**src/rtl/count_pwm_if.sv**
```systemverilog
// Bus bundle for count_pwm_gen: counter sample, control and duty inputs,
// PWM/status outputs. The design sits on the slave modport.
interface count_pwm_if #(
   parameter int WIDTH    = 8,
   parameter int DT_WIDTH = 4
);
   logic [WIDTH-1:0]    count_i;
   logic                en_i;
   logic                mode_i;
   logic [WIDTH-1:0]    duty_i;
   logic                duty_we;
   logic [DT_WIDTH-1:0] deadtime_i;
   logic                pwm_o;
   logic                pwm_n_o;
   logic                period_o;
   logic                match_o;
   logic                busy_o;
   logic [7:0]          wrap_cnt_o;

   modport master (
      output count_i, en_i, mode_i, duty_i, duty_we, deadtime_i,
      input  pwm_o, pwm_n_o, period_o, match_o, busy_o, wrap_cnt_o
   );

   modport slave (
      input  count_i, en_i, mode_i, duty_i, duty_we, deadtime_i,
      output pwm_o, pwm_n_o, period_o, match_o, busy_o, wrap_cnt_o
   );
endinterface

```
**src/rtl/count_pwm_gen.sv**
```systemverilog
// Compare/PWM stage following an 8-bit up-counter: period detection, double-buffered
// duty, continuous/one-shot FSM. Define PWM_DEADTIME_EN for the dead-time complementary output.
module count_pwm_gen #(
   parameter int WIDTH    = 8,
   parameter int DT_WIDTH = 4
) (
   input logic        clk,
   input logic        reset,
   count_pwm_if.slave bus
);
   typedef enum logic [1:0] {IDLE, SYNC, RUN, DONE} state_t;

   state_t           state_q, state_d;
   logic [WIDTH-1:0] count_q, count_d;
   logic [WIDTH-1:0] duty_sh_q, duty_sh_d;
   logic [WIDTH-1:0] duty_act_q, duty_act_d;
   logic [WIDTH-1:0] duty_eff;
   logic             oneshot_q, oneshot_d;
   logic [7:0]       wrap_cnt_q, wrap_cnt_d;
   logic             pwm_q, pwm_d;
   logic             pwm_n_q, pwm_n_d;
   logic             period_q, period_d;
   logic             match_q, match_d;
   logic             busy_q, busy_d;
   logic             wrap, act, r;

   // A wrap is any step downward: natural rollover or a reload to a lower value.
   always_comb begin
      count_d    = bus.count_i;
      wrap       = bus.count_i < count_q;
      duty_eff   = wrap ? duty_sh_q : duty_act_q;
      duty_sh_d  = bus.duty_we ? bus.duty_i : duty_sh_q;
      duty_act_d = wrap ? duty_sh_q : duty_act_q;
      act        = bus.en_i && (((state_q == RUN) && !(oneshot_q && wrap)) ||
                                ((state_q == SYNC) && wrap));
      r          = act && (bus.count_i < duty_eff);
      match_d    = act && (duty_eff != '0) && (bus.count_i == duty_eff);
      period_d   = wrap && bus.en_i && ((state_q == SYNC) || (state_q == RUN));
   end

   always_comb begin
      state_d    = state_q;
      oneshot_d  = oneshot_q;
      wrap_cnt_d = wrap_cnt_q;
      if (!bus.en_i) begin
         state_d = IDLE;
      end else begin
         case (state_q)
            IDLE: begin
               state_d    = SYNC;
               oneshot_d  = bus.mode_i;
               wrap_cnt_d = '0;
            end
            SYNC: if (wrap) state_d = RUN;
            RUN: begin
               if (wrap) begin
                  wrap_cnt_d = wrap_cnt_q + 8'd1;
                  if (oneshot_q) state_d = DONE;
               end
            end
            default: state_d = state_q;
         endcase
      end
      busy_d = (state_d == SYNC) || (state_d == RUN);
   end

`ifdef PWM_DEADTIME_EN
   localparam int RUN_W = DT_WIDTH + 1;

   logic             lvl_q, lvl_d;
   logic [RUN_W-1:0] lvl_run_q, lvl_run_d;

   function automatic logic [RUN_W-1:0] sat_inc(input logic [RUN_W-1:0] v);
      return (&v) ? v : v + RUN_W'(1);
   endfunction

   // lvl_run counts consecutive active cycles (current included) at the present level of r.
   always_comb begin
      lvl_d = r;
      if (!act)
         lvl_run_d = '0;
      else if (r == lvl_q)
         lvl_run_d = sat_inc(lvl_run_q);
      else
         lvl_run_d = RUN_W'(1);
      pwm_d   = r && (lvl_run_d > {1'b0, bus.deadtime_i});
      pwm_n_d = act && !r && (lvl_run_d > {1'b0, bus.deadtime_i});
   end

   always_ff @(posedge clk or posedge reset) begin
      if (reset) begin
         lvl_q     <= 1'b0;
         lvl_run_q <= '0;
      end else begin
         lvl_q     <= lvl_d;
         lvl_run_q <= lvl_run_d;
      end
   end
`else
   always_comb begin
      pwm_d   = r;
      pwm_n_d = 1'b0;
   end
`endif

   always_ff @(posedge clk or posedge reset) begin
      if (reset) begin
         state_q    <= IDLE;
         count_q    <= '0;
         duty_sh_q  <= '0;
         duty_act_q <= '0;
         oneshot_q  <= 1'b0;
         wrap_cnt_q <= '0;
         pwm_q      <= 1'b0;
         pwm_n_q    <= 1'b0;
         period_q   <= 1'b0;
         match_q    <= 1'b0;
         busy_q     <= 1'b0;
      end else begin
         state_q    <= state_d;
         count_q    <= count_d;
         duty_sh_q  <= duty_sh_d;
         duty_act_q <= duty_act_d;
         oneshot_q  <= oneshot_d;
         wrap_cnt_q <= wrap_cnt_d;
         pwm_q      <= pwm_d;
         pwm_n_q    <= pwm_n_d;
         period_q   <= period_d;
         match_q    <= match_d;
         busy_q     <= busy_d;
      end
   end

   assign bus.pwm_o      = pwm_q;
   assign bus.pwm_n_o    = pwm_n_q;
   assign bus.period_o   = period_q;
   assign bus.match_o    = match_q;
   assign bus.busy_o     = busy_q;
   assign bus.wrap_cnt_o = wrap_cnt_q;
endmodule

```
**src/flat_wrapper.sv**
```systemverilog
// flat-port wrapper written by rule: the top's interface ports become plain ports
module count_pwm_gen_flat 
#(
   parameter int WIDTH    = 8,
   parameter int DT_WIDTH = 4
)
  (clk, reset, bus_count_i, bus_en_i, bus_mode_i, bus_duty_i, bus_duty_we, bus_deadtime_i, bus_pwm_o, bus_pwm_n_o, bus_period_o, bus_match_o, bus_busy_o, bus_wrap_cnt_o);
  count_pwm_if #(.WIDTH(WIDTH), .DT_WIDTH(DT_WIDTH)) bus_i ();
  input logic clk;
  input logic reset;
  input wire logic [$bits(bus_i.count_i)-1:0] bus_count_i;
  input wire logic [$bits(bus_i.en_i)-1:0] bus_en_i;
  input wire logic [$bits(bus_i.mode_i)-1:0] bus_mode_i;
  input wire logic [$bits(bus_i.duty_i)-1:0] bus_duty_i;
  input wire logic [$bits(bus_i.duty_we)-1:0] bus_duty_we;
  input wire logic [$bits(bus_i.deadtime_i)-1:0] bus_deadtime_i;
  output wire logic [$bits(bus_i.pwm_o)-1:0] bus_pwm_o;
  output wire logic [$bits(bus_i.pwm_n_o)-1:0] bus_pwm_n_o;
  output wire logic [$bits(bus_i.period_o)-1:0] bus_period_o;
  output wire logic [$bits(bus_i.match_o)-1:0] bus_match_o;
  output wire logic [$bits(bus_i.busy_o)-1:0] bus_busy_o;
  output wire logic [$bits(bus_i.wrap_cnt_o)-1:0] bus_wrap_cnt_o;
  assign bus_i.count_i = bus_count_i;
  assign bus_i.en_i = bus_en_i;
  assign bus_i.mode_i = bus_mode_i;
  assign bus_i.duty_i = bus_duty_i;
  assign bus_i.duty_we = bus_duty_we;
  assign bus_i.deadtime_i = bus_deadtime_i;
  assign bus_pwm_o = bus_i.pwm_o;
  assign bus_pwm_n_o = bus_i.pwm_n_o;
  assign bus_period_o = bus_i.period_o;
  assign bus_match_o = bus_i.match_o;
  assign bus_busy_o = bus_i.busy_o;
  assign bus_wrap_cnt_o = bus_i.wrap_cnt_o;
  count_pwm_gen #(.WIDTH(WIDTH), .DT_WIDTH(DT_WIDTH)) u_core (.clk(clk), .reset(reset), .bus(bus_i));
endmodule
```
**config.mk**
```make
export PLATFORM = ihp-sg13g2
export DESIGN_NAME = count_pwm_gen_flat
export DESIGN_NICKNAME = d
export VERILOG_FILES = /design/src/rtl/count_pwm_if.sv /design/src/rtl/count_pwm_gen.sv /design/src/flat_wrapper.sv
export SDC_FILE = /design/constraint.sdc
export NUM_CORES = 1
export LEC_CHECK = 0
export BUFFER_PORTS_ARGS = -buffer_cell sg13g2_buf_4
export CORE_UTILIZATION = 40
export DETAILED_ROUTE_END_ITERATION = 16
export SKIP_LAST_GASP = 1
export SLEW_MARGIN = 15
export SYNTH_ARGS = -nofsm -noshare
export SYNTH_HDL_FRONTEND = slang
export SYNTH_SLANG_ARGS = --single-unit
```
**constraint.sdc**
```tcl
create_clock -name clk -period 1.8 [get_ports clk]
set_clock_uncertainty 0.2 [all_clocks]
set_input_delay 0.18 -clock clk [delete_from_list [all_inputs] [get_ports clk]]
set_output_delay 0.18 -clock clk [all_outputs]
set_load 0.005 [all_outputs]
```
### Word level (Yosys, flattened, before mapping)

Index checks and enable logic that the tools add are counted.

| storage, ports and cells | value |
|---|---|
| register bits | 39 |
| input bits | 25 |
| output and inout port bits | 13 |
| word-level logic and storage cells | 45 |

| operators by class | value |
|---|---|
| $add $sub $neg | 1 |
| magnitude comparators | 2 |
| eq/ne operators | 6 |
| multiplexer cells | 8 |
| reduce and logical (&&, ||, !) cells | 18 |

Operators by type and width:

| operator | number |
|---|---|
| 8-bit less-than comparator | 2 |
| 8-bit two-way mux | 2 |
| 8-bit one-hot mux with 2 select lines | 1 |
| 1-bit logical AND | 9 |
| 8-bit by 1-bit adder with 8-bit output, second input constant | 1 |
| 8-bit == test | 1 |
| 2-bit two-way mux | 4 |
| 8-bit nonzero test | 1 |
| 2-bit one-hot mux with 3 select lines | 1 |
| 2-bit by 1-bit == test with 1-bit output, second input constant | 2 |
| 2-bit == test, second input constant | 2 |
| 1-bit logical OR | 3 |
| 3-bit AND reduction | 1 |
| 2-bit logical NOT | 1 |
| 2-bit by 1-bit inequality test with 1-bit output, second input constant | 1 |
| 2-bit AND reduction | 1 |
| 2-bit nonzero test | 1 |
| 1-bit logical NOT | 1 |

### Depth between registers and ports, before layout

Gate-level depths: netlist (run 1).

| logic depth | value |
|---|---|
| word-level depth | 8 |
| mapped depth | 11 |
| mapped depth without buffers | 9 |

### Least setup slack after synthesis (run 1)

No wires, ideal clock.

| timing | value |
|---|---|
| path type | input to register |
| start point | input port bus_count_i[5] |
| end point | register u_core.pwm_q, in the netlist u_core.bus.pwm_o |
| setup time | 0.126 ns |
| data arrival time | 1.403 ns |
| required time | 1.474 ns |
| setup slack | 0.071 ns |
| stages on the path | 10 |
| buffers on the path | 1 |
| cell sequence | inv_2 a221oi_1 nand2_1 o21ai_1 buf_8 mux2_2 a22oi_1 nand3b_1 o21ai_1 nand3_1 |

| on the way | value |
|---|---|
| cells in the longest elaborated chain, start to end | 7 |
| elaborated cells between the ends (all ways) | 10 |
| classes of those cells | 2 x order compare; 1 x mux; 7 x reduce/logical |

RTL lines:

| item | line | text |
|---|---|---|
| start, declared | flat_wrapper.sv:11 | `input wire logic [$bits(bus_i.count_i)-1:0] bus_count_i;` |
| branches (longest 6 deep; another with 8-bit less-than comparator) | n/a |  |
| 1-bit logical AND (*) | count_pwm_gen.sv:36 | `r = act && (bus.count_i < duty_eff);` |
| net u_core.pwm_d | count_pwm_gen.sv:20 | `logic pwm_q, pwm_d;` |
| end signal, assigned | count_pwm_gen.sv:126 | `pwm_q <= pwm_d;` |
| end, declared | count_pwm_gen.sv:20 |  |

Mark *: on every way through the listed nets, which the timed path passes.
A chain may end at the register's enable or synchronous reset.

### Worst setup path after layout (run 1)

| timing | value |
|---|---|
| start point | register u_core.count_q[2] |
| end point | register u_core.match_q, in the netlist u_core.bus.match_o |

| on the way | value |
|---|---|
| cells in the longest elaborated chain, start to end | 8 |
| elaborated cells between the ends (all ways) | 12 |
| classes of those cells | 1 x order compare; 1 x eq/ne; 1 x mux; 9 x reduce/logical |

RTL lines:

| item | line | text |
|---|---|---|
| start, declared | count_pwm_gen.sv:14 | `logic [WIDTH-1:0] count_q, count_d;` |
| start signal, assigned | count_pwm_gen.sv:121 | `count_q <= count_d;` |
| 8-bit less-than comparator (*) | count_pwm_gen.sv:30 | `wrap = bus.count_i < count_q;` |
| 1-bit logical AND | count_pwm_gen.sv:34 | `act = bus.en_i && (((state_q == RUN) && !(oneshot_q && wrap)) \|\|` |
| 1-bit logical NOT | count_pwm_gen.sv:34 |  |
| 1-bit logical AND | count_pwm_gen.sv:34 |  |
| 1-bit logical OR | count_pwm_gen.sv:34 |  |
| 1-bit logical AND | count_pwm_gen.sv:34 |  |
| 1-bit logical AND | count_pwm_gen.sv:37 | `match_d = act && (duty_eff != '0) && (bus.count_i == duty_eff);` |
| 1-bit logical AND (*) | count_pwm_gen.sv:37 |  |
| net u_core.match_d | count_pwm_gen.sv:23 | `logic match_q, match_d;` |
| end signal, assigned | count_pwm_gen.sv:129 | `match_q <= match_d;` |
| end, declared | count_pwm_gen.sv:23 |  |

Mark *: on every way through the listed nets, which the timed path passes. The rest lies on a longest branch.

==> results of run 1 <==
-- worst paths after layout --
path | depth (start not counted) | slack (ns) | start | end
min in group asynchronous | 2 | 0.08 | reset | u_core.duty_sh_q[6]$_DFFE_PP0P_
max in group asynchronous | 3 | 1.00 | reset | u_core.bus.wrap_cnt_o[7]$_DFFE_PP0P_
worst min register to register | 1 | 0.12 | u_core.oneshot_q$_DFFE_PP0P_ | u_core.oneshot_q$_DFFE_PP0P_
worst max register to register | 10 | -0.05 | u_core.count_q[2]$_DFF_PP0_ | u_core.bus.match_o$_DFF_PP0_
worst min-delay path | 4 | 0.05 | bus_count_i[7] | u_core.bus.match_o$_DFF_PP0_
worst max-delay path | 10 | -0.05 | u_core.count_q[2]$_DFF_PP0_ | u_core.bus.match_o$_DFF_PP0_
-- worst reg2reg max path: stages (launching register included) --
cell and delay (ns):
dfrbpq_1 0.19, nand2b_1 0.11, o21ai_1 0.10, a221oi_1 0.13
o21ai_1 0.19, buf_4 0.17, mux2_1 0.19, xnor2_1 0.13
nor3_2 0.08, nand3_1 0.11, nor4_2 0.14
-- cells in the mapped netlist --
cell,count
dfrbpq_1,39
mux2_1,18
nand2_1,17
nor2_1,15
a21o_1,14
o21ai_1,14
inv_1,11
nor3_1,10
nand3_1,9
nor2b_1,9
a221oi_1,6
nand2b_1,6
xnor2_1,6
a21oi_1,5
and2_1,4
nand3b_1,4
buf_1,3
mux2_2,3
nand4_1,3
a22oi_1,2
and4_1,2
buf_8,2
inv_2,2
nor4_1,2
or3_1,2
and3_1,1
inv_4,1
nor2b_2,1
nor4_2,1
or4_1,1
tielo,1
xor2_1,1
-- sequential cells by signal (all words and copies together), names as in the netlist, 2 cells and up --
signal,count
u_core.bus.wrap_cnt_o,8
u_core.count_q,8
u_core.duty_act_q,8
u_core.duty_sh_q,8
u_core.state_q,2
-- kinds of logic after synthesis --
kind of cell / after synthesis
AO/OA/AOI/OAI: 41
XOR/XNOR: 7
buffers and inverters: 19
flip-flops: 39
multiplexers: 21
other: 1
AND/OR/NAND/NOR: 87
-- per-stage QoR --
stage               total power, mW  setup WS [ns]  area, um2  setup TNS, ns
floorplan                      1.54         0.0714       3820              0
global placement               1.66         -0.138       4490         -0.289
detailed placement             1.66         -0.141       4490         -0.368
CTS                            2.09        -0.0726       5100         -0.142
global route                   2.18         -0.236       5110         -0.834
finish                         2.08        -0.0549       5110        -0.0996
-- layout make-up --
| class | instances | share of cell area [%] |
|---|---|---|
| sequential | 39 | 37.4 |
| multi-input combinational | 156 | 34.5 |
| timing repair buffer | 100 | 23.7 |
| clock buffer | 9 | 2.55 |
| inverter | 14 | 1.67 |
| tie | 1 | 0.142 |
| clock inverter | 1 | 0.106 |
-- where the power goes --
part           internal (mW)  switching (mW)
clock                  0.185           0.190
sequential              1.26          0.0392
combinational          0.229           0.173
-- cell usage in the layout, fill, tap and decap left out, drive strengths merged, types with 5 or more instances in the layout --
cell,count
buf,83
nand3,9
nand2b,6
mux2,21
o21ai,14
inv,15
a221oi,6
xnor2,6
a21o,14
dfrbpq,39
dlygate4sd3,26
nor2,15
nor3,10
nand2,17
nor2b,10
a21oi,5
-- what timing repair did --
action / 4_1_cts / 5_1_grt
hold buffers: 26 / 0
resized for setup: 3 / 5
hold endpoints to repair: 22 / 0
setup endpoints to repair: 3 / 7
setup buffers: 5 / 0
pin swaps: 7 / 6
-- layer usage --
layer / vias up / routed length, um / share of wire (%) / global-route usage (%)
Metal5: - / 0 / 0 / 0
Metal4: 0 / 65 / 0.95 / 0
Metal3: 11 / 3070 / 45 / 9.00
Metal2: 792 / 3710 / 54 / 14.6
Metal1: 1001 / - / - / -
==> impl_metrics.yaml, run 1 <==
outcome:
  outcome: "finished, violations left"
  violations: "setup timing"
final_layout:
  nets: 346
  drive_above_1_share_pct: 18.8
  num_antenna_cells: 0
  fillCellCount: 516
  seq_area_um2: 1910
  layout.cells.non_filler: 320
  area.growth.synth_to_final_pct: 34.0
  final_core_util_pct: 55.8
  multi_input_area_um2: 1760
logic_synthesis:
  seq_area_frac_synth_pct: 50.0
  yosys.area.top_type_share_pct: 50.0
  synth.distinct_cells: 32
  synth_comb_area_leader: "simple AND/OR/NAND/NOR gates"
  netlist_area_um2: 3820
  netlist_top_cells_area: "dfrbpq_1 (50%), mux2_1 (8.6%), a21o_1 (4.7%)"
  syn-num-nets: 240
  yosys.area_share.xor_xnor_pct: 2.66
  yosysTopAreaCell: "dfrbpq_1"
  syn_inst: 215
  avgSynthCellArea_um2: 17.8
  synth_seq_cells: 39
  ys_warn_count: 1
  synth_simple_gate_area_share_pct: 20.9
  synth_compound_area_share_pct: 12.0
  synthMuxAreaShare_pct: 10.1
die:
  dieArea_um2: 17600
  io_pins: 38
  fp.coreArea_um2: 9160
  nWellTaps: 0
  die_w_um: 133
  rows: 25
  initial_utilization_pct: 41.7
  die_h_um: 133
global_route:
  grt_pass1_wl_mm: 11.3
  overflow: 0
  grt_pass1_vias: 1956
  grt_util_all_layers_pct: 5.74
  antenna_found_initial: 0
  grt_max_degree: 9
detailed_routing:
  drc: 0
  wl_per_cell_um: 21.4
  drt_iter0_markers: 124
  routed_wl_mm: 6.84
  via_count: 1804
  firstDrtPassIters: 4
  antenna_left: 0
  detail_route.vias_per_cell: 5.64
setup_path:
  arrival_ns: 1.74
  path_delay_family: "simple AND/OR/NAND/NOR gates"
  cp-end-kind: "flip-flop"
  path_common_cell: "o21ai_1"
  cp.required_ns: 1.69
  cp_cell_sequence: "nand2b_1, o21ai_1, a221oi_1, o21ai_1, buf_4, mux2_1, xnor2_1, nor3_2, nand3_1, nor4_2"
  crit_slowest_cell: "dfrbpq_1"
  path_max_fanout: 7
  cp-start-kind: "flip-flop"
  critPathKind: "flip-flop to flip-flop"
  cp_num_buf_inv: 1
  critPathMaxStageDelay_ns: 0.19
timing:
  slew_headroom_pct: 90.2
  whs_ns: 0.0523
  fin_crit_ns: 1.85
  finalCritPeriodShare_pct: 103
  max_slew.worst_pin.slew_ns: 0.245
  drv_fanout: 0
  slew_viol_final: 0
  setup_viol: 2
  layout_setup_ws_ns: -0.0549
  fmax_mhz: 539
  rsz0062_at_grt: "yes"
  hold_violations: 0
clocking:
  clockRootBuffer: "buf_4"
  cts_inserted_buffers: 9
  cts_tree: "done"
  cts.path.max_buffers: 2
  cts.clk_slew.worst_paths_ns: 0.04
  clk_latency_ns: 0.23
  cts_max_level: 3
  cts_num_sinks: 39
placed_design:
  place_congestion: 0.471
  hpwl_mm: 5.13
  dp.cells: 279
  port_buffers: 32
power_and_ir_drop:
  ir_drop_mv: 3.05
  p_leak_nw: 286
  power_density_nw_per_um2: 407
run:
  maxCapViolCount: 0
hold_path:
  hp-class: "input port to flip-flop"
Power figures use the tool's default switching activity.
==> run 2, diff against run 1 <==
--- a/config.mk
+++ b/config.mk
@@ -5,9 +5,13 @@
 export SDC_FILE = /design/constraint.sdc
 export NUM_CORES = 1
 export LEC_CHECK = 0
+export ABC_AREA = 1
 export BUFFER_PORTS_ARGS = -buffer_cell sg13g2_buf_4
+export CELL_PAD_IN_SITES_DETAIL_PLACEMENT = 1
+export CELL_PAD_IN_SITES_GLOBAL_PLACEMENT = 1
 export CORE_UTILIZATION = 40
 export DETAILED_ROUTE_END_ITERATION = 16
+export PLACE_DENSITY_LB_ADDON = 0.1
 export SKIP_LAST_GASP = 1
 export SLEW_MARGIN = 15
 export SYNTH_ARGS = -nofsm -noshare
==> impl_metrics.yaml, run 2 <==
outcome:
  outcome: "finished clean"
die:
  rows: 24
  initial_utilization_pct: 41.9
  die_h_um: 130
  io_pins: 38
  die_w_um: 130
  dieArea_um2: 16800
  fp.coreArea_um2: 8530
  nWellTaps: 0
timing:
  slew_headroom_pct: 90.9
  setup_viol: 0
  slew_viol_final: 0
  fin_crit_ns: 1.70
  finalCritPeriodShare_pct: 94.3
  drv_fanout: 0
  tns_ns: 0
  fmax_mhz: 589
  max_slew.worst_pin.slew_ns: 0.227
  hold_violations: 0
final_layout:
  num_antenna_cells: 0
  nets: 338
  drive_above_1_share_pct: 25.0
  layout.cells.non_filler: 312
  area.growth.synth_to_final_pct: 31.6
  layout_commonest_cell: "buf_4"
  final_area_um2: 4710
  final_cell_mix: "buf_4 (41), dfrbpq_1 (38), nor2_1 (32), inv_1 (31), nand2_1 (28)"
  final_core_util_pct: 55.1
detailed_routing:
  firstDrtPassIters: 4
  drc: 0
  wl_per_cell_um: 21.5
  wl_metal2_mm: 3.64
  antenna_left: 0
  via_count: 1651
  wl_metal4_um: 50
  routed_wl_mm: 6.70
  dr_wl_metal3_mm: 3.01
  drt_iter0_markers: 55
  detail_route.vias_per_cell: 5.29
global_route:
  grt_max_degree: 9
  grt_pass1_wl_mm: 10.5
  overflow: 0
  grt_pass1_vias: 1762
  antenna_found_initial: 0
  grt_util_all_layers_pct: 5.88
placed_design:
  hpwl_mm: 5.05
  place_congestion: 0.480
  port_buffers: 32
  placed_cell_area_um2: 4100
  dp.cells: 274
logic_synthesis:
  seq_area_frac_synth_pct: 53.4
  synth_seq_cells: 39
  yosys.area.top_type_share_pct: 53.4
  yosysTopAreaCell: "dfrbpq_1"
  synth_flop_cell: "dfrbpq_1"
  ys_warn_count: 1
  synth.distinct_cells: 24
  avgSynthCellArea_um2: 15.4
  syn_inst: 232
  netlist_top_cells_area: "dfrbpq_1 (53%), nor2_1 (6.9%), nand2_1 (6.7%)"
  yosysMostFrequentCell: "dfrbpq_1"
  syn-num-nets: 257
  synthTopCellsByCount: "dfrbpq_1 (39), nor2_1 (34), nand2_1 (33)"
  netlist_area_um2: 3580
power_and_ir_drop:
  power.share.sequential_pct: 64.2
  p_sw_share_pct: 19.7
  power_frac_clock_pct: 18.4
  p_leak_nw: 241
  power_frac_comb_pct: 17.4
  p_sw_mw: 0.402
  power_mw: 2.04
  intPower_mw: 1.64
  ir_drop_mv: 3.51
  power_density_nw_per_um2: 433
setup_path:
  r2r-end: "u_core.bus.pwm_o$_DFF_PP0_"
  path_max_fanout: 6
  rr_worst_depth: 17
  cp.required_ns: 1.70
  cp-end-kind: "flip-flop"
  cp-start-kind: "input port"
  reg2reg_from: "u_core.count_q[3]$_DFF_PP0_"
  critPathMaxStageDelay_ns: 0.35
  reg2reg_slack_ns: 0.12
  path_common_cell: "nand2_2"
  arrival_ns: 1.60
  cp_num_buf_inv: 4
  cp_cell_sequence: "dlygate4sd3_1, buf_4, inv_1, a22oi_1, nand2_2, nand2_2, buf_2, nand2_2, a21oi_1, nand2b_1, nand2b_1, nor2_1, nand2_1, nor2_1"
  critPathKind: "input port to flip-flop"
  path_delay_family: "buffers and inverters"
  crit_slowest_cell: "dlygate4sd3_1"
hold_path:
  hold_depth: 4
  whs_endpoint: "u_core.bus.match_o$_DFF_PP0_"
  hp-class: "input port to flip-flop"
  hp-start: "bus_count_i[0]"
clocking:
  cts.path.max_buffers: 2
  cts_inserted_buffers: 9
  clockRootBuffer: "buf_4"
  cts_tree: "done"
  cts_num_sinks: 39
  clk_latency_ns: 0.23
  cts_max_level: 3
  cts.clk_slew.worst_paths_ns: 0.04
run:
  maxCapViolCount: 0
run 2: changes by cell type after synthesis, sizes merged, moves of 4 or more:
| cell | before | now |
|---|---|---|
| a21o | 14 | 0 |
| mux2 | 21 | 4 |
| nor2 | 15 | 37 |
| nand3b | 4 | 0 |
| nor2b | 10 | 2 |
| nand2 | 17 | 47 |
| a221oi | 6 | 0 |
| nand3 | 9 | 17 |
| inv | 14 | 34 |
run 2: area by class of cell:
type | count | area [um2]
clock buffer | 9 | 131
clock inverter | 1 | 5.44
fill | 582 | 3830
inverter | 34 | 200
multi-input combinational | 154 | 1450
sequential | 39 | 1910
tie | 1 | 7.26
timing repair buffer | 74 | 1010
run 2: cell families (layout without fill, tap and decap cells):
family	count (synthesis)	count (layout)	synth area share, %
AO/OA/AOI/OAI	21	21	5.48
other	1	1	0.203
XOR/XNOR	5	5	2.03
AND/OR/NAND/NOR	124	124	30.0
flip-flops	39	39	53.4
multiplexers	4	4	2.03
buffers and inverters	38	118	6.85
run 2: power groups by stage:
stage | Clock, mW | Combinational, mW | Sequential (mW)
6_report | 0.375 | 0.355 | 1.31
5_1_grt | 0.416 | 0.401 | 1.31
4_1_cts | 0.387 | 0.340 | 1.31
3_5_place_dp | 0 | 0.303 | 1.32
3_3_place_gp | 0 | 0.296 | 1.32
2_1_floorplan | 0 | 0.188 | 1.31
run 2: what timing repair did:
item	in CTS	in global routing
setup buffers	0	4
hold endpoints to repair	19	0
hold buffers	24	0
resized for setup	0	11
endpoints found under the setup margin	0	2
run 2: worst reg2reg max path, stage delays in order (launching register included):
cell,delay (ns)
dfrbpq_2,0.19
inv_4,0.03
nor2_2,0.03
nor2_1,0.06
nand3_1,0.10
nand2_2,0.06
nand2_2,0.06
nand2_2,0.04
nand2_2,0.08
nand2_2,0.06
buf_2,0.13
nand2_2,0.07
a21oi_1,0.10
nand2b_1,0.09
nand2b_1,0.05
nor2_1,0.06
nand2_1,0.07
nor2_1,0.08
run 2: how the worst max path moves through the flow:
stage                                      from                                   end  cells after the start  slack (ns)
finish                           bus_count_i[6]            u_core.bus.pwm_o$_DFF_PP0_                     14        0.10
global route        u_core.count_q[3]$_DFF_PP0_            u_core.bus.pwm_o$_DFF_PP0_                     18       -0.02
CTS                              bus_count_i[6]            u_core.bus.pwm_o$_DFF_PP0_                     15        0.08
detailed placement               bus_count_i[1]            u_core.bus.pwm_o$_DFF_PP0_                     18        0.03
global placement                 bus_count_i[4]            u_core.bus.pwm_o$_DFF_PP0_                     18        0.03
floorplan           u_core.count_q[3]$_DFF_PP0_  u_core.bus.wrap_cnt_o[6]$_DFFE_PP0P_                     16        0.27
run 2: metal layers:
metal / part of all wire (%) / global-route usage (%) / up-vias
Metal5: 0 / 0 / -
Metal1: - / - / 919
Metal4: 0.75 / 0 / 0
Metal3: 45 / 9.85 / 14
Metal2: 54 / 14.1 / 718
run 2: per-stage QoR:
| step | hold slack, ns | setup WS (ns) |
|---|---|---|
| 2_1_floorplan | 0.0122 | 0.274 |
| 4_1_cts | 0.0214 | 0.0834 |
| 3_5_place_dp | 0.0804 | 0.0326 |
| 6_report | 0.0309 | 0.103 |
| 5_1_grt | 0.0339 | -0.0246 |
| 3_3_place_gp | 0.0795 | 0.0324 |
==> run 3, diff against run 2 <==
--- a/config.mk
+++ b/config.mk
@@ -6,7 +6,7 @@
 export NUM_CORES = 1
 export LEC_CHECK = 0
 export ABC_AREA = 1
-export BUFFER_PORTS_ARGS = -buffer_cell sg13g2_buf_4
+export BUFFER_PORTS_ARGS = -buffer_cell sg13g2_buf_2
 export CELL_PAD_IN_SITES_DETAIL_PLACEMENT = 1
 export CELL_PAD_IN_SITES_GLOBAL_PLACEMENT = 1
 export CORE_UTILIZATION = 40
==> impl_metrics.yaml, run 3 (synthesis gave the netlist of run 2 again) <==
die:
  initial_utilization_pct: 41.9
  die_w_um: 130
  rows: 24
  dieArea_um2: 16800
  die_h_um: 130
  nWellTaps: 0
  io_pins: 38
  fp.coreArea_um2: 8530
timing:
  setup_viol: 0
  slew_viol_final: 0
  hold_violations: 0
  slew_headroom_pct: 91.0
  fin_crit_ns: 1.67
  rsz0062_at_grt: "no"
  max_slew.worst_pin.slew_ns: 0.227
  drv_fanout: 0
  finalCritPeriodShare_pct: 92.5
  tns_ns: 0
  whs_ns: 0.0220
  fmax_mhz: 601
detailed_routing:
  dr_wl_metal3_mm: 2.87
  drt_iter0_markers: 55
  via_count: 1623
  wl_metal4_um: 26
  routed_wl_mm: 6.59
  wl_metal2_mm: 3.69
  detail_route.vias_per_cell: 5.24
  firstDrtPassIters: 4
  drc: 0
  wl_per_cell_um: 21.2
  antenna_left: 0
placed_design:
  port_buffers: 32
  hpwl_mm: 5.14
  place_congestion: 0.483
final_layout:
  final_core_util_pct: 53.4
  num_antenna_cells: 0
  layout_commonest_cell: "dfrbpq_1"
  area.growth.synth_to_final_pct: 27.3
  nets: 336
  drive_above_1_share_pct: 28.1
  final_cell_mix: "dfrbpq_1 (39), buf_2 (35), inv_1 (31), nor2_1 (31), nand2_1 (26)"
global_route:
  grt_pass1_wl_mm: 10.8
  overflow: 0
  grt_util_all_layers_pct: 5.93
  grt_max_degree: 9
  antenna_found_initial: 0
  grt_pass1_vias: 1782
clocking:
  cts_inserted_buffers: 9
  cts_max_level: 3
  cts.path.max_buffers: 2
  clockRootBuffer: "buf_4"
  clk_latency_ns: 0.23
  cts.clk_slew.worst_paths_ns: 0.04
  cts_tree: "done"
  cts_num_sinks: 39
power_and_ir_drop:
  p_leak_nw: 251
  power_density_nw_per_um2: 443
  power_mw: 2.02
  ir_drop_mv: 3.99
setup_path:
  path_max_fanout: 4
  cp.required_ns: 1.71
  cp-end-kind: "flip-flop"
  critPathKind: "input port to flip-flop"
  cp-start-kind: "input port"
  arrival_ns: 1.57
hold_path:
  hp-class: "input port to flip-flop"
run:
  maxCapViolCount: 0
outcome:
  outcome: "finished clean"
run 3: routing by layer:
metal	vias to the layer above	track usage [%]	share of wire [%]
Metal3	8	9.53	44
Metal1	918	-	-
Metal2	697	14.8	56
Metal5	-	0	0
Metal4	0	0	0.39
run 3: metrics by stage:
stage	std cells	setup slack (ns)	cell area [um2]
after floorplan	232	0.274	3580
after global placement	271	0.0569	3940
after detailed placement	271	0.0109	3940
after CTS	303	0.0114	4440
after global routing	310	0.00779	4550
final	310	0.135	4550
run 3: what timing repair did:
item,CTS,global route
gates resized for setup,0,17
hold buffers,22,0
setup buffers,0,8
endpoints found under the setup margin,0,3
hold endpoints to repair,19,0
run 3: path summary, 6_finish.rpt:
path                       cells past startpoint  slack, ns                            from                                   end
max                                           14       0.13                  bus_count_i[6]          u_core.bus.match_o$_DFF_PP0_
min                                            1       0.02                  bus_count_i[5]           u_core.count_q[5]$_DFF_PP0_
max reg2reg                                   16       0.13     u_core.count_q[3]$_DFF_PP0_  u_core.bus.wrap_cnt_o[6]$_DFFE_PP0P_
min reg2reg                                    2       0.10  u_core.duty_act_q[5]$_DFF_PP0_        u_core.duty_act_q[5]$_DFF_PP0_
max in group asynchronous                      4       0.88                           reset           u_core.count_q[3]$_DFF_PP0_
min in group asynchronous                      2       0.08                           reset       u_core.duty_sh_q[0]$_DFFE_PP0P_
run 3: power by group:
part           switching [mW]  internal, mW  total (mW)
Sequential             0.0301          1.28        1.31
Combinational           0.179         0.160       0.339
Clock                   0.188         0.185       0.373
run 3: critical path, cell delays in order:
cell and delay [ns]:
dlygate4sd3_1 0.34, buf_2 0.09, inv_1 0.06, a22oi_1 0.10, nand2_2 0.10, buf_1 0.10, nand3_1 0.05, buf_4 0.10
nand2_2 0.06, nand2_2 0.05, nand3_1 0.10, nor3_2 0.11, nand2_1 0.08, nor2_2 0.05
run 3: cell type report:
cell class | count | area (um2)
inverter | 34 | 200
sequential | 39 | 1910
timing repair buffer | 72 | 840
clock inverter | 1 | 5.44
clock buffer | 9 | 131
fill | 581 | 3980
tie | 1 | 7.26
multi-input combinational | 154 | 1460
